==> config.mk <==
export PLATFORM = asap7
export DESIGN_NAME = prio_encoder_latched
export DESIGN_NICKNAME = d
export VERILOG_FILES = /design/src/rtl/prio_enc_pkg.sv /design/src/rtl/prio_encoder_latched_pick.sv /design/src/rtl/prio_encoder_latched.sv
export SDC_FILE = /design/constraint.sdc
export NUM_CORES = 1
export LEC_CHECK = 0
export BUFFER_PORTS_ARGS = -buffer_cell BUFx2_ASAP7_75t_R
export CAP_MARGIN = 20
export CORE_ASPECT_RATIO = 0.75
export CORE_UTILIZATION = 31
export CORNER = BC
export CTS_CLUSTER_SIZE = 10
export DETAILED_ROUTE_END_ITERATION = 6
export GPL_TIMING_DRIVEN = 0
export SYNTH_ARGS = -nofsm -noshare
export SYNTH_HDL_FRONTEND = slang
export SYNTH_HIERARCHICAL = 1
export SYNTH_MINIMUM_KEEP_SIZE = 0
export SYNTH_SLANG_ARGS = --single-unit
==> constraint.sdc <==
# times in ps, capacitances in fF
create_clock -name CLK -period 530 [get_ports CLK]
set_input_delay 106 -clock CLK [delete_from_list [all_inputs] [get_ports CLK]]
set_output_delay 106 -clock CLK [all_outputs]
set_load 2 [all_outputs]
==> src/rtl/prio_enc_pkg.sv <==
// Shared definitions for the latched priority encoder: FSM encoding,
// supported input-count range and the code-width helper.
package prio_enc_pkg;

    localparam int PRIO_N_MIN = 2;
    localparam int PRIO_N_MAX = 64;

    localparam logic [0:0] S_IDLE = 1'b0;
    localparam logic [0:0] S_HOLD = 1'b1;

    function automatic int prio_clog2(input int n);
        int r;
        r = 0;
        for (int v = n - 1; v > 0; v = v >> 1) begin
            r++;
        end
        return r;
    endfunction

endpackage

==> src/rtl/prio_encoder_latched_pick.sv <==
// Combinational wrap-around picker: first set bit of req searching
// downward from start, with an any-bit flag.
module prio_pick
    import prio_enc_pkg::*;
#(
    parameter int N = 16,
    parameter int W = prio_clog2(N)
) (
    input  logic [N-1:0] req,
    input  logic [W-1:0] start,
    output logic [W-1:0] idx,
    output logic         any
);

    logic [W-1:0] k;

    // Walk farthest-to-nearest so the last hit is the one closest to start.
    always_comb begin
        idx = '0;
        any = 1'b0;
        k   = '0;
        for (int d = N - 1; d >= 0; d--) begin
            k = start - W'(d);
            if (req[k]) begin
                idx = k;
                any = 1'b1;
            end
        end
    end

endmodule

==> src/rtl/prio_encoder_latched.sv <==
// Registered priority encoder with sticky capture, masking and ACK handshake.
// Define PRIO_ENC_ROTATE_EN for rotating priority; default is fixed, top wins.
module prio_encoder_latched
    import prio_enc_pkg::*;
#(
    parameter int N = 16,
    localparam int W = prio_clog2(N)
) (
    input  logic         CLK,
    input  logic         RST,
    input  logic         EI,
    input  logic [N-1:0] I,
    input  logic [N-1:0] MASK,
    input  logic         ACK,
    output logic [W-1:0] L,
    output logic         GS,
    output logic         EO,
    output logic [N-1:0] PEND
);

    logic [0:0]   state_q, state_d;
    logic [N-1:0] pend_q, pend_d;
    logic [W-1:0] l_q, l_d;
    logic [W-1:0] top;
    logic [N-1:0] cand;
    logic [W-1:0] pick_idx;
    logic         pick_any;
    logic         ack_fire;

    assign cand     = pend_q & ~MASK;
    assign ack_fire = (state_q == S_HOLD) && ACK;

`ifdef PRIO_ENC_ROTATE_EN
    logic [W-1:0] top_q, top_d;

    // The acknowledged code drops to lowest priority.
    always_comb begin
        top_d = top_q;
        if (ack_fire) begin
            top_d = l_q - W'(1);
        end
    end

    always_ff @(posedge CLK) begin
        if (RST) begin
            top_q <= W'(N - 1);
        end else begin
            top_q <= top_d;
        end
    end

    assign top = top_q;
`else
    assign top = W'(N - 1);
`endif

    prio_pick #(
        .N (N),
        .W (W)
    ) u_pick (
        .req   (cand),
        .start (top),
        .idx   (pick_idx),
        .any   (pick_any)
    );

    // Clear first, then OR in new requests so a same-edge set wins.
    always_comb begin
        pend_d  = pend_q;
        state_d = state_q;
        l_d     = l_q;
        if (ack_fire) begin
            pend_d[l_q] = 1'b0;
        end
        if (EI) begin
            pend_d = pend_d | I;
        end
        case (state_q)
            S_IDLE: begin
                if (EI && pick_any) begin
                    l_d     = pick_idx;
                    state_d = S_HOLD;
                end
            end
            S_HOLD: begin
                if (ACK) begin
                    state_d = S_IDLE;
                end
            end
            default: state_d = S_IDLE;
        endcase
    end

    always_ff @(posedge CLK) begin
        if (RST) begin
            state_q <= S_IDLE;
            pend_q  <= '0;
            l_q     <= '0;
        end else begin
            state_q <= state_d;
            pend_q  <= pend_d;
            l_q     <= l_d;
        end
    end

    assign L    = l_q;
    assign GS   = (state_q == S_HOLD);
    assign EO   = EI & ~GS & ~(|cand);
    assign PEND = pend_q;

endmodule

==> asap7_excerpts/config.mk <==
# Excerpt of asap7/config.mk
# The design's config.mk overrides what is set with ?=.
export DONT_USE_CELLS          = *x1p*_ASAP7* *xp*_ASAP7*
export DONT_USE_CELLS          += SDF* ICG*
export PLACE_DENSITY ?= 0.60
export MIN_ROUTING_LAYER       ?= M2
export MIN_CLK_ROUTING_LAYER   ?= M4
export MAX_ROUTING_LAYER       ?= M7
==> asap7_excerpts/tech.lef <==
# Excerpt of asap7/lef/asap7_tech_1x_201209.lef
LAYER M2
  TYPE ROUTING ;
  DIRECTION HORIZONTAL ;
  WIDTH 0.018 ;
  PITCH 0.045 0.036 ;
END M2
LAYER M3
  TYPE ROUTING ;
  DIRECTION VERTICAL ;
  PITCH 0.036 ;
  WIDTH 0.018 ;
END M3
LAYER M4
  TYPE ROUTING ;
  DIRECTION HORIZONTAL ;
  PITCH 0.048 ;
  WIDTH 0.024 ;
END M4
LAYER M5
  TYPE ROUTING ;
  DIRECTION VERTICAL ;
  PITCH 0.048 ;
  WIDTH 0.024 ;
END M5
LAYER M6
  TYPE ROUTING ;
  DIRECTION HORIZONTAL ;
  PITCH 0.064 ;
  WIDTH 0.032 ;
END M6
LAYER M7
  TYPE ROUTING ;
  DIRECTION VERTICAL ;
  PITCH 0.064 ;
  WIDTH 0.032 ;
  TYPE ROUTING ;
  DIRECTION VERTICAL ;
END M7
# Excerpt of asap7/lef/asap7sc7p5t_28_R_1x_220121a.lef
SITE asap7sc7p5t
  CLASS CORE ;
  SIZE 0.054 BY 0.270 ;
END asap7sc7p5t
==> asap7_excerpts/setRC.tcl <==
# Excerpt of asap7/setRC.tcl
# Resistance in kohm and capacitance in fF, per um of wire. Final timing uses extracted values instead.
set_layer_rc -layer M2 -resistance 4.62311E-02 -capacitance 1.84542E-01
set_layer_rc -layer M3 -resistance 3.63251E-02 -capacitance 1.53955E-01
set_layer_rc -layer M4 -resistance 2.03083E-02 -capacitance 1.89434E-01
set_layer_rc -layer M5 -resistance 1.93005E-02 -capacitance 1.71593E-01
set_layer_rc -layer M6 -resistance 1.18619E-02 -capacitance 1.76146E-01
set_layer_rc -layer M7 -resistance 1.25311E-02 -capacitance 1.47030E-01
set_wire_rc -signal -resistance 3.23151E-02 -capacitance 1.73323E-01
set_wire_rc -clock -resistance 5.13971E-02 -capacitance 1.44549E-01
==> asap7_excerpts/cells.lib <==
/* An excerpt, not the whole library; the values are those that the flow read. It holds, for a
   selection of cell families, the type with the most instances after synthesis of the first run. It
   also covers part of the worst setup path after layout of the first run. Some of that path's arcs
   have their delay table, with only the index points near the path's slews and loads. Where several
   tables fit an arc's edges, the slowest sets its delay; tables that set no delay on this path are
   left out. All files have the units and conditions of the first. Other cells, attributes and
   tables are omitted. */
/* asap7/lib/NLDM/asap7sc7p5t_AO_RVT_FF_nldm_211120.lib.gz */
library (asap7sc7p5t_AO_RVT_FF_nldm_211120) {
  delay_model : table_lookup;
  capacitive_load_unit (1,ff);
  leakage_power_unit : "1pW";
  time_unit : "1ps";
  voltage_unit : "1V";
  input_threshold_pct_fall : 50;
  input_threshold_pct_rise : 50;
  nom_temperature : 0;
  nom_voltage : 0.77;
  output_threshold_pct_fall : 50;
  output_threshold_pct_rise : 50;
  slew_lower_threshold_pct_fall : 10;
  slew_lower_threshold_pct_rise : 10;
  slew_upper_threshold_pct_fall : 90;
  slew_upper_threshold_pct_rise : 90;
  operating_conditions (PVT_0P77V_0C) {
    process : 1;
    temperature : 0;
    voltage : 0.77;
  }
  cell (AO21x1_ASAP7_75t_R) {
    area : 0.08748;
    leakage_power () {
      value : 82.0151;
    }
    pin (Y) {
      direction : output;
      function : "(A1 * A2) + (B)";
    }
    pin (A1) {
      direction : input;
      capacitance : 0.620008;
    }
    pin (A2) {
      direction : input;
      capacitance : 0.634173;
    }
    pin (B) {
      direction : input;
      capacitance : 0.634463;
    }
  }
}
/* asap7/lib/NLDM/asap7sc7p5t_INVBUF_RVT_FF_nldm_220122.lib.gz */
library (asap7sc7p5t_INVBUF_RVT_FF_nldm_211120) {
  lu_table_template (delay_template_7x7_x1) {
    variable_1 : input_net_transition;
    variable_2 : total_output_net_capacitance;
  }
  cell (BUFx2_ASAP7_75t_R) {
    area : 0.0729;
    pin (Y) {
      direction : output;
      function : "A";
      timing () {
        related_pin : "A";
        timing_sense : positive_unate;
        timing_type : combinational;
        cell_rise (delay_template_7x7_x1) {
          index_1 ("5, 10");
          index_2 ("1.44, 2.88");
          values ( \
            "12.833, 15.1458", \
            "14.375, 16.6819" \
          );
        }
      }
    }
    pin (A) {
      direction : input;
      capacitance : 0.577042;
    }
  }
  cell (INVx1_ASAP7_75t_R) {
    area : 0.04374;
    leakage_power () {
      value : 32.6162;
    }
    pin (Y) {
      direction : output;
      function : "!A";
    }
    pin (A) {
      direction : input;
      capacitance : 0.683716;
    }
  }
}
/* asap7/lib/NLDM/asap7sc7p5t_OA_RVT_FF_nldm_211120.lib.gz */
library (asap7sc7p5t_OA_RVT_FF_nldm_211120) {
  lu_table_template (delay_template_7x7_x1) {
    variable_1 : input_net_transition;
    variable_2 : total_output_net_capacitance;
  }
  cell (OA211x2_ASAP7_75t_R) {
    area : 0.11664;
    leakage_power () {
      value : 109.87;
    }
    pin (Y) {
      direction : output;
      function : "(A1 * B * C) + (A2 * B * C)";
      timing () {
        related_pin : "B";
        timing_sense : positive_unate;
        timing_type : combinational;
        when : "(A1 * !A2 * C)";
        cell_rise (delay_template_7x7_x1) {
          index_1 ("5, 10, 20");
          index_2 ("1.44, 2.88");
          values ( \
            "19.9853, 22.859", \
            "21.0047, 23.8775", \
            "23.1398, 26.0131" \
          );
        }
      }
    }
    pin (A1) {
      direction : input;
      capacitance : 0.541166;
    }
    pin (A2) {
      direction : input;
      capacitance : 0.570419;
    }
    pin (B) {
      direction : input;
      capacitance : 0.437017;
    }
    pin (C) {
      direction : input;
      capacitance : 0.447261;
    }
  }
}
/* asap7/lib/NLDM/asap7sc7p5t_SIMPLE_RVT_FF_nldm_211120.lib.gz */
library (asap7sc7p5t_SIMPLE_RVT_FF_nldm_250407) {
  lu_table_template (delay_template_7x7) {
    variable_1 : input_net_transition;
    variable_2 : total_output_net_capacitance;
  }
  cell (NAND2x1_ASAP7_75t_R) {
    area : 0.08748;
    cell_leakage_power : 73.0228;
    leakage_power () {
      value : 73.0228;
    }
    pin (Y) {
      direction : output;
      function : "(!A) + (!B)";
      timing () {
        related_pin : "B";
        timing_sense : negative_unate;
        timing_type : combinational;
        cell_rise (delay_template_7x7) {
          index_1 ("20, 40");
          index_2 ("0.72, 1.44");
          values ( \
            "10.0462, 12.84", \
            "13.3297, 16.99" \
          );
        }
      }
    }
    pin (A) {
      direction : input;
      capacitance : 1.07898;
    }
    pin (B) {
      direction : input;
      capacitance : 1.08055;
    }
  }
  cell (NOR2x1_ASAP7_75t_R) {
    area : 0.08748;
    pin (Y) {
      direction : output;
      function : "(!A * !B)";
      timing () {
        related_pin : "B";
        timing_sense : negative_unate;
        timing_type : combinational;
        cell_fall (delay_template_7x7) {
          index_1 ("5, 10");
          index_2 ("1.44, 2.88, 5.76");
          values ( \
            "7.58798, 11.061, 17.8188", \
            "9.07232, 12.5792, 19.3799" \
          );
        }
      }
    }
    pin (A) {
      direction : input;
      capacitance : 1.08944;
    }
    pin (B) {
      direction : input;
      capacitance : 1.10419;
    }
  }
  cell (OR2x2_ASAP7_75t_R) {
    area : 0.08748;
    pin (Y) {
      direction : output;
      function : "(A) + (B)";
      timing () {
        related_pin : "A";
        timing_sense : positive_unate;
        timing_type : combinational;
        cell_rise (delay_template_7x7) {
          index_1 ("5, 10, 20, 40");
          index_2 ("2.88, 5.76");
          values ( \
            "16.639, 20.7911", \
            "18.1936, 22.3534", \
            "21.135, 25.2838", \
            "25.4439, 29.649" \
          );
        }
      }
    }
    pin (A) {
      direction : input;
      capacitance : 0.574119;
    }
    pin (B) {
      direction : input;
      capacitance : 0.572042;
    }
  }
  cell (OR3x1_ASAP7_75t_R) {
    area : 0.08748;
    cell_leakage_power : 72.8067;
    leakage_power () {
      value : 72.8067;
    }
    pin (Y) {
      direction : output;
      function : "(A) + (B) + (C)";
    }
    pin (A) {
      direction : input;
      capacitance : 0.653695;
    }
    pin (B) {
      direction : input;
      capacitance : 0.613187;
    }
    pin (C) {
      direction : input;
      capacitance : 0.646268;
    }
  }
  cell (OR4x1_ASAP7_75t_R) {
    area : 0.10206;
    pin (Y) {
      direction : output;
      function : "(A) + (B) + (C) + (D)";
      timing () {
        related_pin : "C";
        timing_sense : positive_unate;
        timing_type : combinational;
        cell_fall (delay_template_7x7) {
          index_1 ("20, 40");
          index_2 ("0.72, 1.44, 2.88");
          values ( \
            "27.6714, 30.5369, 35.2469", \
            "30.6466, 33.6204, 38.3894" \
          );
        }
      }
      timing () {
        related_pin : "D";
        timing_sense : positive_unate;
        timing_type : combinational;
        cell_fall (delay_template_7x7) {
          index_1 ("5, 10, 20, 40");
          index_2 ("0.72, 1.44, 2.88");
          values ( \
            "25.4774, 28.3551, 33.0621", \
            "26.2724, 29.148, 33.85", \
            "27.7786, 30.6621, 35.3639", \
            "30.1552, 33.0999, 37.8695" \
          );
        }
      }
    }
    pin (A) {
      direction : input;
      capacitance : 0.65693;
    }
    pin (B) {
      direction : input;
      capacitance : 0.613645;
    }
    pin (C) {
      direction : input;
      capacitance : 0.612334;
    }
    pin (D) {
      direction : input;
      capacitance : 0.630443;
    }
  }
}
======== Cells and area after synthesis of the first run, for the excerpt's cell types ========
instances and area
  cell                           number  total area (um^2)
  OA211x2                        48      5.599
  OR3x1                          46      4.024
  AO21x1                         44      3.849
  NAND2x1                        44      3.849
  INVx1                          44      1.925
  NOR2x1                         29      2.537
  OR2x2                          16      1.400
  BUFx2                          15      1.094
  OR4x1                          12      1.225
  types not in the excerpt (28)  203     28.431
  all cells                      501     53.931

======== Cell delays on the worst setup path of the routed design of the first run ========
Loads are pin plus wire capacitance. Wire resistance can move a delay away from a plain table lookup.
start of the path
  kind .................................... input-to-reg
  input arrival ........................... 106.0 ps
arcs
  cell     pins     edges         input wire delay (ps)  input transition (ps)  fanout  load (fF)  arc delay (ps)
  BUFx2    A to Y   rise to rise  0.1                    0.2                    1       1.16       10.9
  NOR2x1   B to Y   rise to fall  0.1                    6.7                    4       4.57       15.2
  NAND2x1  B to Y   fall to rise  0.7                    29.7                   2       1.26       14.0
  OA211x2  B to Y   rise to rise  0.1                    15.7                   2       1.44       22.2
  OR2x2    A to Y   rise to rise  0.1                    10.1                   4       3.41       18.8
  OA211x2  A2 to Y  rise to rise  0.3                    13.9                   1       1.25       20.8
  NOR2x1   B to Y   rise to fall  0.1                    9.4                    5       4.78       16.3
  OR4x1    C to Y   fall to fall  0.7                    27.9                   1       0.74       28.9
  OR4x1    D to Y   fall to fall  0.1                    10.1                   1       0.98       27.3
  OR4x1    B to Y   fall to fall  0.1                    11.3                   1       3.10       32.9
  NAND3x2  C to Y   fall to rise  0.5                    22.6                   9       8.12       26.2
  NAND2x1  B to Y   rise to fall  0.7                    36.4                   1       0.77       9.0
  OA211x2  B to Y   fall to fall  0.1                    11.9                   1       0.70       26.3
end of the path
  data arrival time ....................... 378.6 ps
  required time ........................... 569.7 ps
  path slack .............................. 191.1 ps

==> flow_metrics.tcl, run 1 <==
set metrics [dict create \
    grt_pass1_wl_mm 2.29 \
    area_growth_syn_to_layout_pct 13.7 \
    r2r_start "PEND[8]" \
    critical_path_class "primary input to register" \
    cts_setup_buffers 0 \
    ff2ff_path_depth 12 \
    ys.warnings.count 33 \
    synth_top_area_frac 0.114 \
    vias 5086 \
    hold_path_class "register to register" \
    syn_area_per_cell_sq_um 0.108 \
    multi_input_area_sq_um 43.4 \
    ys_types 37 \
    num_rows 42 \
    hold_start "L[1]" \
    power.density_nw_per_um2 5260 \
    cpPeakStageDelay_ps 33 \
    hold_viol 0 \
    worst_slew_pin_slew_ps 58.1 \
    root_buffer "BUFx4" \
    r2r-end "L[2]" \
    layout_commonest_cell "BUFx2" \
    wl_mm 1.53 \
    finClkSkew_ps 2.45 \
    grt_start_max_net_pins 12 \
    post_cts_resized 0 \
    fmax_mhz 2950 \
    viasPerCell 7.76 \
    setup_viol 0 \
    clk_latency_ps 40 \
    cp_cell_sequence "BUFx2, NOR2x1, NAND2x1, OA211x2, OR2x2, OA211x2, NOR2x1, OR4x1, OR4x1, OR4x1, NAND3x2, NAND2x1, OA211x2" \
    p_leak_uw 0.0397 \
    die_h_um 13.4 \
    cts_buffers 3 \
    portBuffers 57 \
    drt_iter0_drc 134 \
    clockBufferDepth 2 \
    critPathMaxFanout 9 \
    grtUsageTotal 0.0762 \
    synth_area_leaders "DFFHQNx1 (11%), OA211x2 (10%), OA21x2 (8.3%)" \
    grt_overflow 0 \
    timing.slew.headroom 0.818 \
    dr.pass1.iters 4 \
    worstHoldPathCells 2 \
    hold_end "L[1]" \
    slowest_stage "OR4x1" \
    synth_area_sq_um 53.9 \
    startpoint_type "primary input" \
    finalCritPeriodShare 0.639 \
    cap_violations 0 \
    synth_top_cell_by_area "DFFHQNx1" \
    irDropWorstVdd_mv 2.24 \
    rsz0062_at_grt "false" \
    critPathArrivalTime_ps 379 \
    synthCells 501 \
    status "finished clean" \
    crit_buf_inv 1 \
    start_util 0.313 \
    crit_path_start "MASK[8]" \
    regToRegSetupSlack_ps 219 \
    n_fill_cell 880 \
    ctsHoldBuffers 0 \
    synthArstFlopShare 0 \
    diodes 0 \
    synth-main-ff-cell "DFFHQNx1" \
    cts_num_sinks 21 \
    core-area_sq_um 172 \
    clkTransAtPathRegs_ps 18 \
    cts_tree "done" \
    finalCriticalPeriod_ps 339 \
    drv_slew 0 \
    grt_pass1_vias 4558 \
    ys_seq_elements 21 \
    fin_cells 655 \
    final_cell_mix "BUFx2 (73), OA211x2 (48), OR3x1 (46)" \
    die_area_sq_um 231 \
    drive_gt1_frac 0.473 \
    gp_congestion 0.638 \
    dp.cells 651 \
    top_level_ports 58 \
    die_w_um 17.2 \
    wl_per_cell_um 2.33 \
    ant_nets 0 \
    required_ps 570 \
    register_area_sq_um 6.12 \
    nNetsFinal 608 \
    cp_top_family "simple AND/OR/NAND/NOR gates" \
    cts-htree-levels 1 \
    drc_errors 0 \
    crit_path_end_kind "register" \
    ys_seq_area_frac 0.114 \
    setup_tns_ps 0 \
    hpwl_mm 1.28 \
]
## layout make-up
type / instances / area share
buffer: 27 / 0.0373
clock buffer: 4 / 0.00618
inverter: 46 / 0.0333
multi-input combinational: 406 / 0.708
sequential: 21 / 0.0999
tap: 84 / 0.0400
tie: 10 / 0.00713
timing repair buffer: 57 / 0.0678
## worst max-delay path by stage
stage / to / slack, ps / cells after the start
global placement: L[1] / 143 / 13
CTS: L[2] / 192 / 13
detailed placement: L[2] / 142 / 13
global route: L[2] / 186 / 13
floorplan: L[0] / 177 / 12
finish: L[2] / 191 / 13
## sequential cells by signal (all words and copies together), names as in the netlist
| register | cells |
|---|---|
| GS | 1 |
| L | 4 |
| PEND | 16 |
## kinds of logic (layout without fill, tap and decap cells)
group / count (synthesis) / in the layout / synth area share
simple gates: 197 / 197 / 0.334
compound gates: 191 / 191 / 0.418
other cells: 1 / 10 / 0.000811
buf+inv: 73 / 134 / 0.0803
flops: 21 / 21 / 0.114
xor+xnor: 18 / 18 / 0.0538
## routing by layer
| metal | GRT usage | vias to the layer above | wire length [um] |
|---|---|---|---|
| M1 | - | 1944 | - |
| M5 | 0.00856 | 2 | 35 |
| M2 | 0.194 | 2705 | 626 |
| M3 | 0.137 | 383 | 647 |
| M7 | 0 | - | 0 |
| M4 | 0.0307 | 52 | 214 |
| M6 | 0 | 0 | 1 |
## tightest hold or removal path, cell delays in order (launching register included)
cell	delay [ps]
DFFHQNx1	45
NAND2x1	7
OA211x2	23
## through the flow
stage | area (sq um) | setup WS [ps] | util | power [uW] | hold WS [ps]
after floorplan | 54.3 | 177 | - | 254 | 59.3
after global placement | 60.9 | 143 | 0.354 | 279 | 61.6
after detailed placement | 60.9 | 142 | 0.354 | 280 | 62.5
after CTS | 61.3 | 192 | 0.356 | 315 | 63.0
after global routing | 61.3 | 186 | 0.356 | 332 | 65.0
final | 61.3 | 191 | 0.356 | 323 | 62.8
## Yosys cell counts (9+ instances only)
cell type and n:
OR4x1 12, NOR2x1 29, AOI21x1 9, XNOR2x2 16
OR3x1 46, BUFx2 15, AO21x1 44, DFFHQNx1 21
BUFx3 9, INVx1 44, AND3x1 11, OR2x2 16
OA211x2 48, OAI21x1 9, AND2x2 31, OA21x2 44
NAND2x1 44
## report_power, final
| part | leakage, uW | internal [uW] | switching, uW |
|---|---|---|---|
| Sequential | 0.00338 | 65.3 | 3.95 |
| Clock | 0.000272 | 16.1 | 19.4 |
| Combinational | 0.0360 | 108 | 110 |
| Total | 0.0397 | 189 | 133 |
No activity file was read; power rests on OpenSTA's default activity.
==> run 2, diff against run 1 <==
==> constraint.sdc (replaced) <==
# times in ps, capacitances in fF
create_clock -name CLK -period 310 [get_ports CLK]
set_input_delay 62 -clock CLK [delete_from_list [all_inputs] [get_ports CLK]]
set_output_delay 62 -clock CLK [all_outputs]
set_load 2 [all_outputs]
==> run 2 against run 1 <==
Against the previous run:
- via count up 0.90%
- die area unchanged
- hold slack worse by 35 ps
- non-clock buffer count up 5
==> flow_metrics.tcl, run 2 (synthesis results as in run 1) <==
set metrics [dict create \
    status "finished clean" \
    finalCritPeriodShare 0.979 \
    final_cell_mix "BUFx2 (73), OA211x2 (48), OR3x1 (46)" \
    largest_reg_flops 16 \
    wl_m3_um 658 \
    cts_num_sinks 21 \
    clockBufferDepth 2 \
    portBuffers 57 \
    fin_cells 661 \
    viasPerCell 7.76 \
    critPathMaxFanout 5 \
    vias 5132 \
    cap_violations 0 \
    gp_congestion 0.638 \
    m2_length_um 632 \
    cts-htree-levels 1 \
    drive_gt1_frac 0.480 \
    hold_viol 0 \
    dpl_cell_area_sq_um 60.9 \
    worst_slack_ps 6.39 \
    core-area_sq_um 172 \
    die_w_um 17.2 \
    slowest_stage "DFFHQNx1" \
    finClkSkew_ps 1.68 \
    wl_mm 1.54 \
    routed.top_layer "M5" \
    wl_m4_um 212 \
    grt_pass1_vias 4559 \
    clk_latency_ps 40 \
    worst_slew_pin_slew_ps 58.5 \
    cp_top_family "simple AND/OR/NAND/NOR gates" \
    critPathArrivalTime_ps 345 \
    setup_viol 0 \
    startpoint_type "register" \
    critical_path_class "register to register" \
    hold_path_class "primary input to register" \
    layout_commonest_cell "BUFx2" \
    rsz0062_at_grt "false" \
    cp_cell_sequence "NOR2x1, NAND2x1, OA211x2, OR3x1, OA211x2, NOR2x1, OR4x1, OR4x1, OR4x1, NAND3x2, NAND2x1, OA211x2" \
    cpPeakStageDelay_ps 43 \
    area_growth_syn_to_layout_pct 15.0 \
    drt_iter0_drc 143 \
    post-route-util 0.360 \
    dr.pass1.iters 4 \
    design_area_sq_um 62.0 \
    power.density_nw_per_um2 8960 \
    grtUsageTotal 0.0762 \
    fmax_mhz 3290 \
    hpwl_mm 1.28 \
    setup_tns_ps 0 \
    grt_start_max_net_pins 12 \
    cts_buffers 3 \
    grt_overflow 0 \
    grt_pass1_wl_mm 2.29 \
    root_buffer "BUFx4" \
    clkTransAtPathRegs_ps 18 \
    drc_errors 0 \
    die_area_sq_um 231 \
    crit_path_end_kind "register" \
    drv_slew 0 \
    wl_per_cell_um 2.33 \
    num_rows 42 \
    finalCriticalPeriod_ps 304 \
    top_level_ports 58 \
    start_util 0.313 \
    cts_tree "done" \
    crit_buf_inv 0 \
    ctsHoldBuffers 0 \
    timing.slew.headroom 0.817 \
    diodes 0 \
    irDropWorstVdd_mv 3.87 \
    die_h_um 13.4 \
    post-place-ws_ps -33.6 \
    dp.cells 651 \
    nNetsFinal 614 \
    required_ps 351 \
    p_leak_uw 0.0403 \
    ant_nets 0 \
]
==> run 2: worst paths after layout <==
| check | startpoint | to | slack (ps) | depth (start not counted) |
|---|---|---|---|---|
| min reg2reg | L[1] | L[1] | 63 | 2 |
| max | PEND[5] | L[2] | 6 | 12 |
| min | RST | GS | 28 | 2 |
| max reg2reg | PEND[5] | L[2] | 6 | 12 |
==> run 2: power by group <==
group          internal [uW]  switching [uW]  total (uW)  leakage [uW]
clock                   27.5            33.9        61.4      0.000272
combinational            187             189         376        0.0367
sequential               112            6.77         118       0.00338
==> run 2: repair_timing <==
item / 4_1_cts / 5_1_grt
setup buffers: 0 / 5
endpoints found under the setup margin: 2 / 4
pin swaps: 1 / 5
cloned: 0 / 1
gates resized for setup: 0 / 2
==> run 2: through the flow <==
step                total power [uW]  hold WS, ps
floorplan                        434         58.3
global placement                 477         61.6
detailed placement               479         62.5
CTS                              538         28.3
global route                     572         27.7
finish                           556         28.1
==> run 2: layout make-up <==
cell class	count	area (sq um)
Fill cell	879	110
Inverter	46	2.04
Multi-Input combinational cell	407	43.7
Timing Repair Buffer	62	4.59
Tie cell	10	0.437
Sequential cell	21	6.12
Buffer	27	2.29
Tap cell	84	2.45
Clock buffer	4	0.379
==> run 2: worst reg2reg max path: stages, from the launching register on <==
cell and delay, ps:
DFFHQNx1 43, NOR2x1 22, NAND2x1 17, OA211x2 24, OR3x1 12, OA211x2 23
NOR2x1 12, OR4x1 26, OR4x1 27, OR4x1 38, NAND3x2 26, NAND2x1 9
OA211x2 26
==> run 2: metal layers <==
layer | track usage | up-vias
M5 | 0.00856 | 0
M7 | 0 | -
M2 | 0.194 | 2751
M1 | - | 1958
M4 | 0.0307 | 54
M6 | 0 | 0
M3 | 0.137 | 369
==> run 3, diff against run 2 <==
==> constraint.sdc (replaced) <==
# times in ps, capacitances in fF
create_clock -name CLK -period 310 [get_ports CLK]
set_input_delay 77.5 -clock CLK [delete_from_list [all_inputs] [get_ports CLK]]
set_output_delay 77.5 -clock CLK [all_outputs]
set_load 2 [all_outputs]
==> run 3 against run 2 <==
Against the previous run:
- combinational power about the same
- die area unchanged
- via count increased by 0.90%
- first-iteration DRC count decreased by 9.1%
- design area decreased by 0.14%
- critical path type is now primary input to register
==> flow_metrics.tcl, run 3 (synthesis results as in run 1) <==
set metrics [dict create \
    status "finished clean" \
    cts_num_sinks 21 \
    cts-htree-levels 1 \
    post-route-util 0.360 \
    grt_start_max_net_pins 12 \
    drc_errors 0 \
    drt_iter0_drc 130 \
    drive_gt1_frac 0.479 \
    diodes 0 \
    crit_path_start "MASK[5]" \
    layout_commonest_cell "BUFx2" \
    required_ps 349 \
    critPathMaxFanout 5 \
    clk_latency_ps 40 \
    wl_mm 1.53 \
    crit_path_end_kind "register" \
    cap_violations 0 \
    n_fill_cell 856 \
    finalCriticalPeriod_ps 306 \
    cts_buffers 3 \
    clkTransAtPathRegs_ps 17 \
    wl_per_cell_um 2.32 \
    grt_overflow 0 \
    total_power_uw 556 \
    p_leak_uw 0.0402 \
    setup_viol 0 \
    finClkSkew_ps 1.82 \
    drv_slew 0 \
    dp.cells 651 \
    hold_path_class "primary input to register" \
    ant_nets 0 \
    clockBufferDepth 2 \
    crit_path_end "L[0]" \
    worst_slack_ps 4.22 \
    grt_pass1_vias 4466 \
    area_growth_syn_to_layout_pct 14.8 \
    root_buffer "BUFx4" \
    fin_cells 660 \
    vias 5178 \
    cts_setup_buffers 0 \
    gp_congestion 0.645 \
    grt_pass1_wl_mm 2.29 \
    die_h_um 13.4 \
    startpoint_type "primary input" \
    post-place-ws_ps -40.9 \
    grtUsageTotal 0.0762 \
    top_level_ports 58 \
    post_cts_resized 0 \
    power.density_nw_per_um2 8970 \
    worst_slew_pin_slew_ps 57.7 \
    hold_viol 0 \
    r2r_start "PEND[5]" \
    die_w_um 17.2 \
    critPathArrivalTime_ps 345 \
    final_cell_mix "BUFx2 (73), OA211x2 (48), OR3x1 (46)" \
    nNetsFinal 613 \
    cts_tree "done" \
    hpwl_mm 1.29 \
    ff2ff_path_depth 12 \
    ctsHoldBuffers 0 \
    viasPerCell 7.85 \
    timing.slew.headroom 0.820 \
    portBuffers 57 \
    dr.pass1.iters 4 \
    finalCritPeriodShare 0.986 \
    largest_reg_flops 16 \
    regToRegSetupSlack_ps 7 \
    r2r-end "L[0]" \
    fmax_mhz 3270 \
    core-area_sq_um 172 \
    hold_ws_ps 43.6 \
    irDropWorstVdd_mv 3.92 \
    start_util 0.313 \
    critical_path_class "primary input to register" \
    die_area_sq_um 231 \
    num_rows 42 \
]
==> run 3: cell types whose count changed in the layout (fill, tap and decap cells not counted) <==
cell	before	now
NOR2x2	1	2
NAND2x2	1	0
BUFx3	14	13
NOR2x1	28	27
NAND2x1	43	44
==> run 3: cell type report <==
| cell class | instances | area (sq um) | area share |
|---|---|---|---|
| Multi-Input combinational cell | 407 | 43.7 | 0.706 |
| Clock buffer | 4 | 0.379 | 0.00612 |
| Buffer | 27 | 2.29 | 0.0370 |
| Sequential cell | 21 | 6.12 | 0.0989 |
| Timing Repair Buffer | 61 | 4.51 | 0.0727 |
| Tap cell | 84 | 2.45 | 0.0395 |
| Inverter | 46 | 2.04 | 0.0330 |
| Tie cell | 10 | 0.437 | 0.00706 |
==> run 3: per-stage QoR <==
step	area, sq um	TNS [ps]
6_report	61.9	0
5_1_grt	61.9	-0.142
4_1_cts	61.4	0
3_5_place_dp	61.0	-194
3_3_place_gp	61.0	-197
2_1_floorplan	54.4	-29.2
==> run 3: critical path, cell delays in order <==
cell	delay (ps)
BUFx2	11
NOR2x1	16
NAND2x1	16
OA211x2	25
OR3x1	12
OA211x2	22
NOR2x1	13
OR4x1	26
OR4x1	28
OR4x1	37
NAND3x2	25
NAND2x1	8
OA211x2	26
==> run 3: worst min path at each step <==
stage,start,end,slack [ps],cells after the start
after floorplan,L[0],L[0],59,2
after global placement,PEND[5],PEND[5],62,3
after detailed placement,L[0],L[0],62,2
after CTS,RST,GS,43,2
after global routing,RST,GS,43,2
final,RST,GS,44,2
==> run 3: per-layer routing <==
| layer | vias up | GRT usage | routed length [um] |
|---|---|---|---|
| M7 | - | 0 | 0 |
| M6 | 0 | 0 | 0 |
| M5 | 0 | 0.00464 | 25 |
| M4 | 50 | 0.0295 | 202 |
| M3 | 408 | 0.136 | 666 |
| M2 | 2765 | 0.199 | 635 |
| M1 | 1955 | - | - |
==> run 3: report_power, final <==
part	internal (uW)	switching, uW	total, uW
registers	112	6.99	119
logic	187	189	377
clock network	27.5	33.0	60.5
total	326	230	556
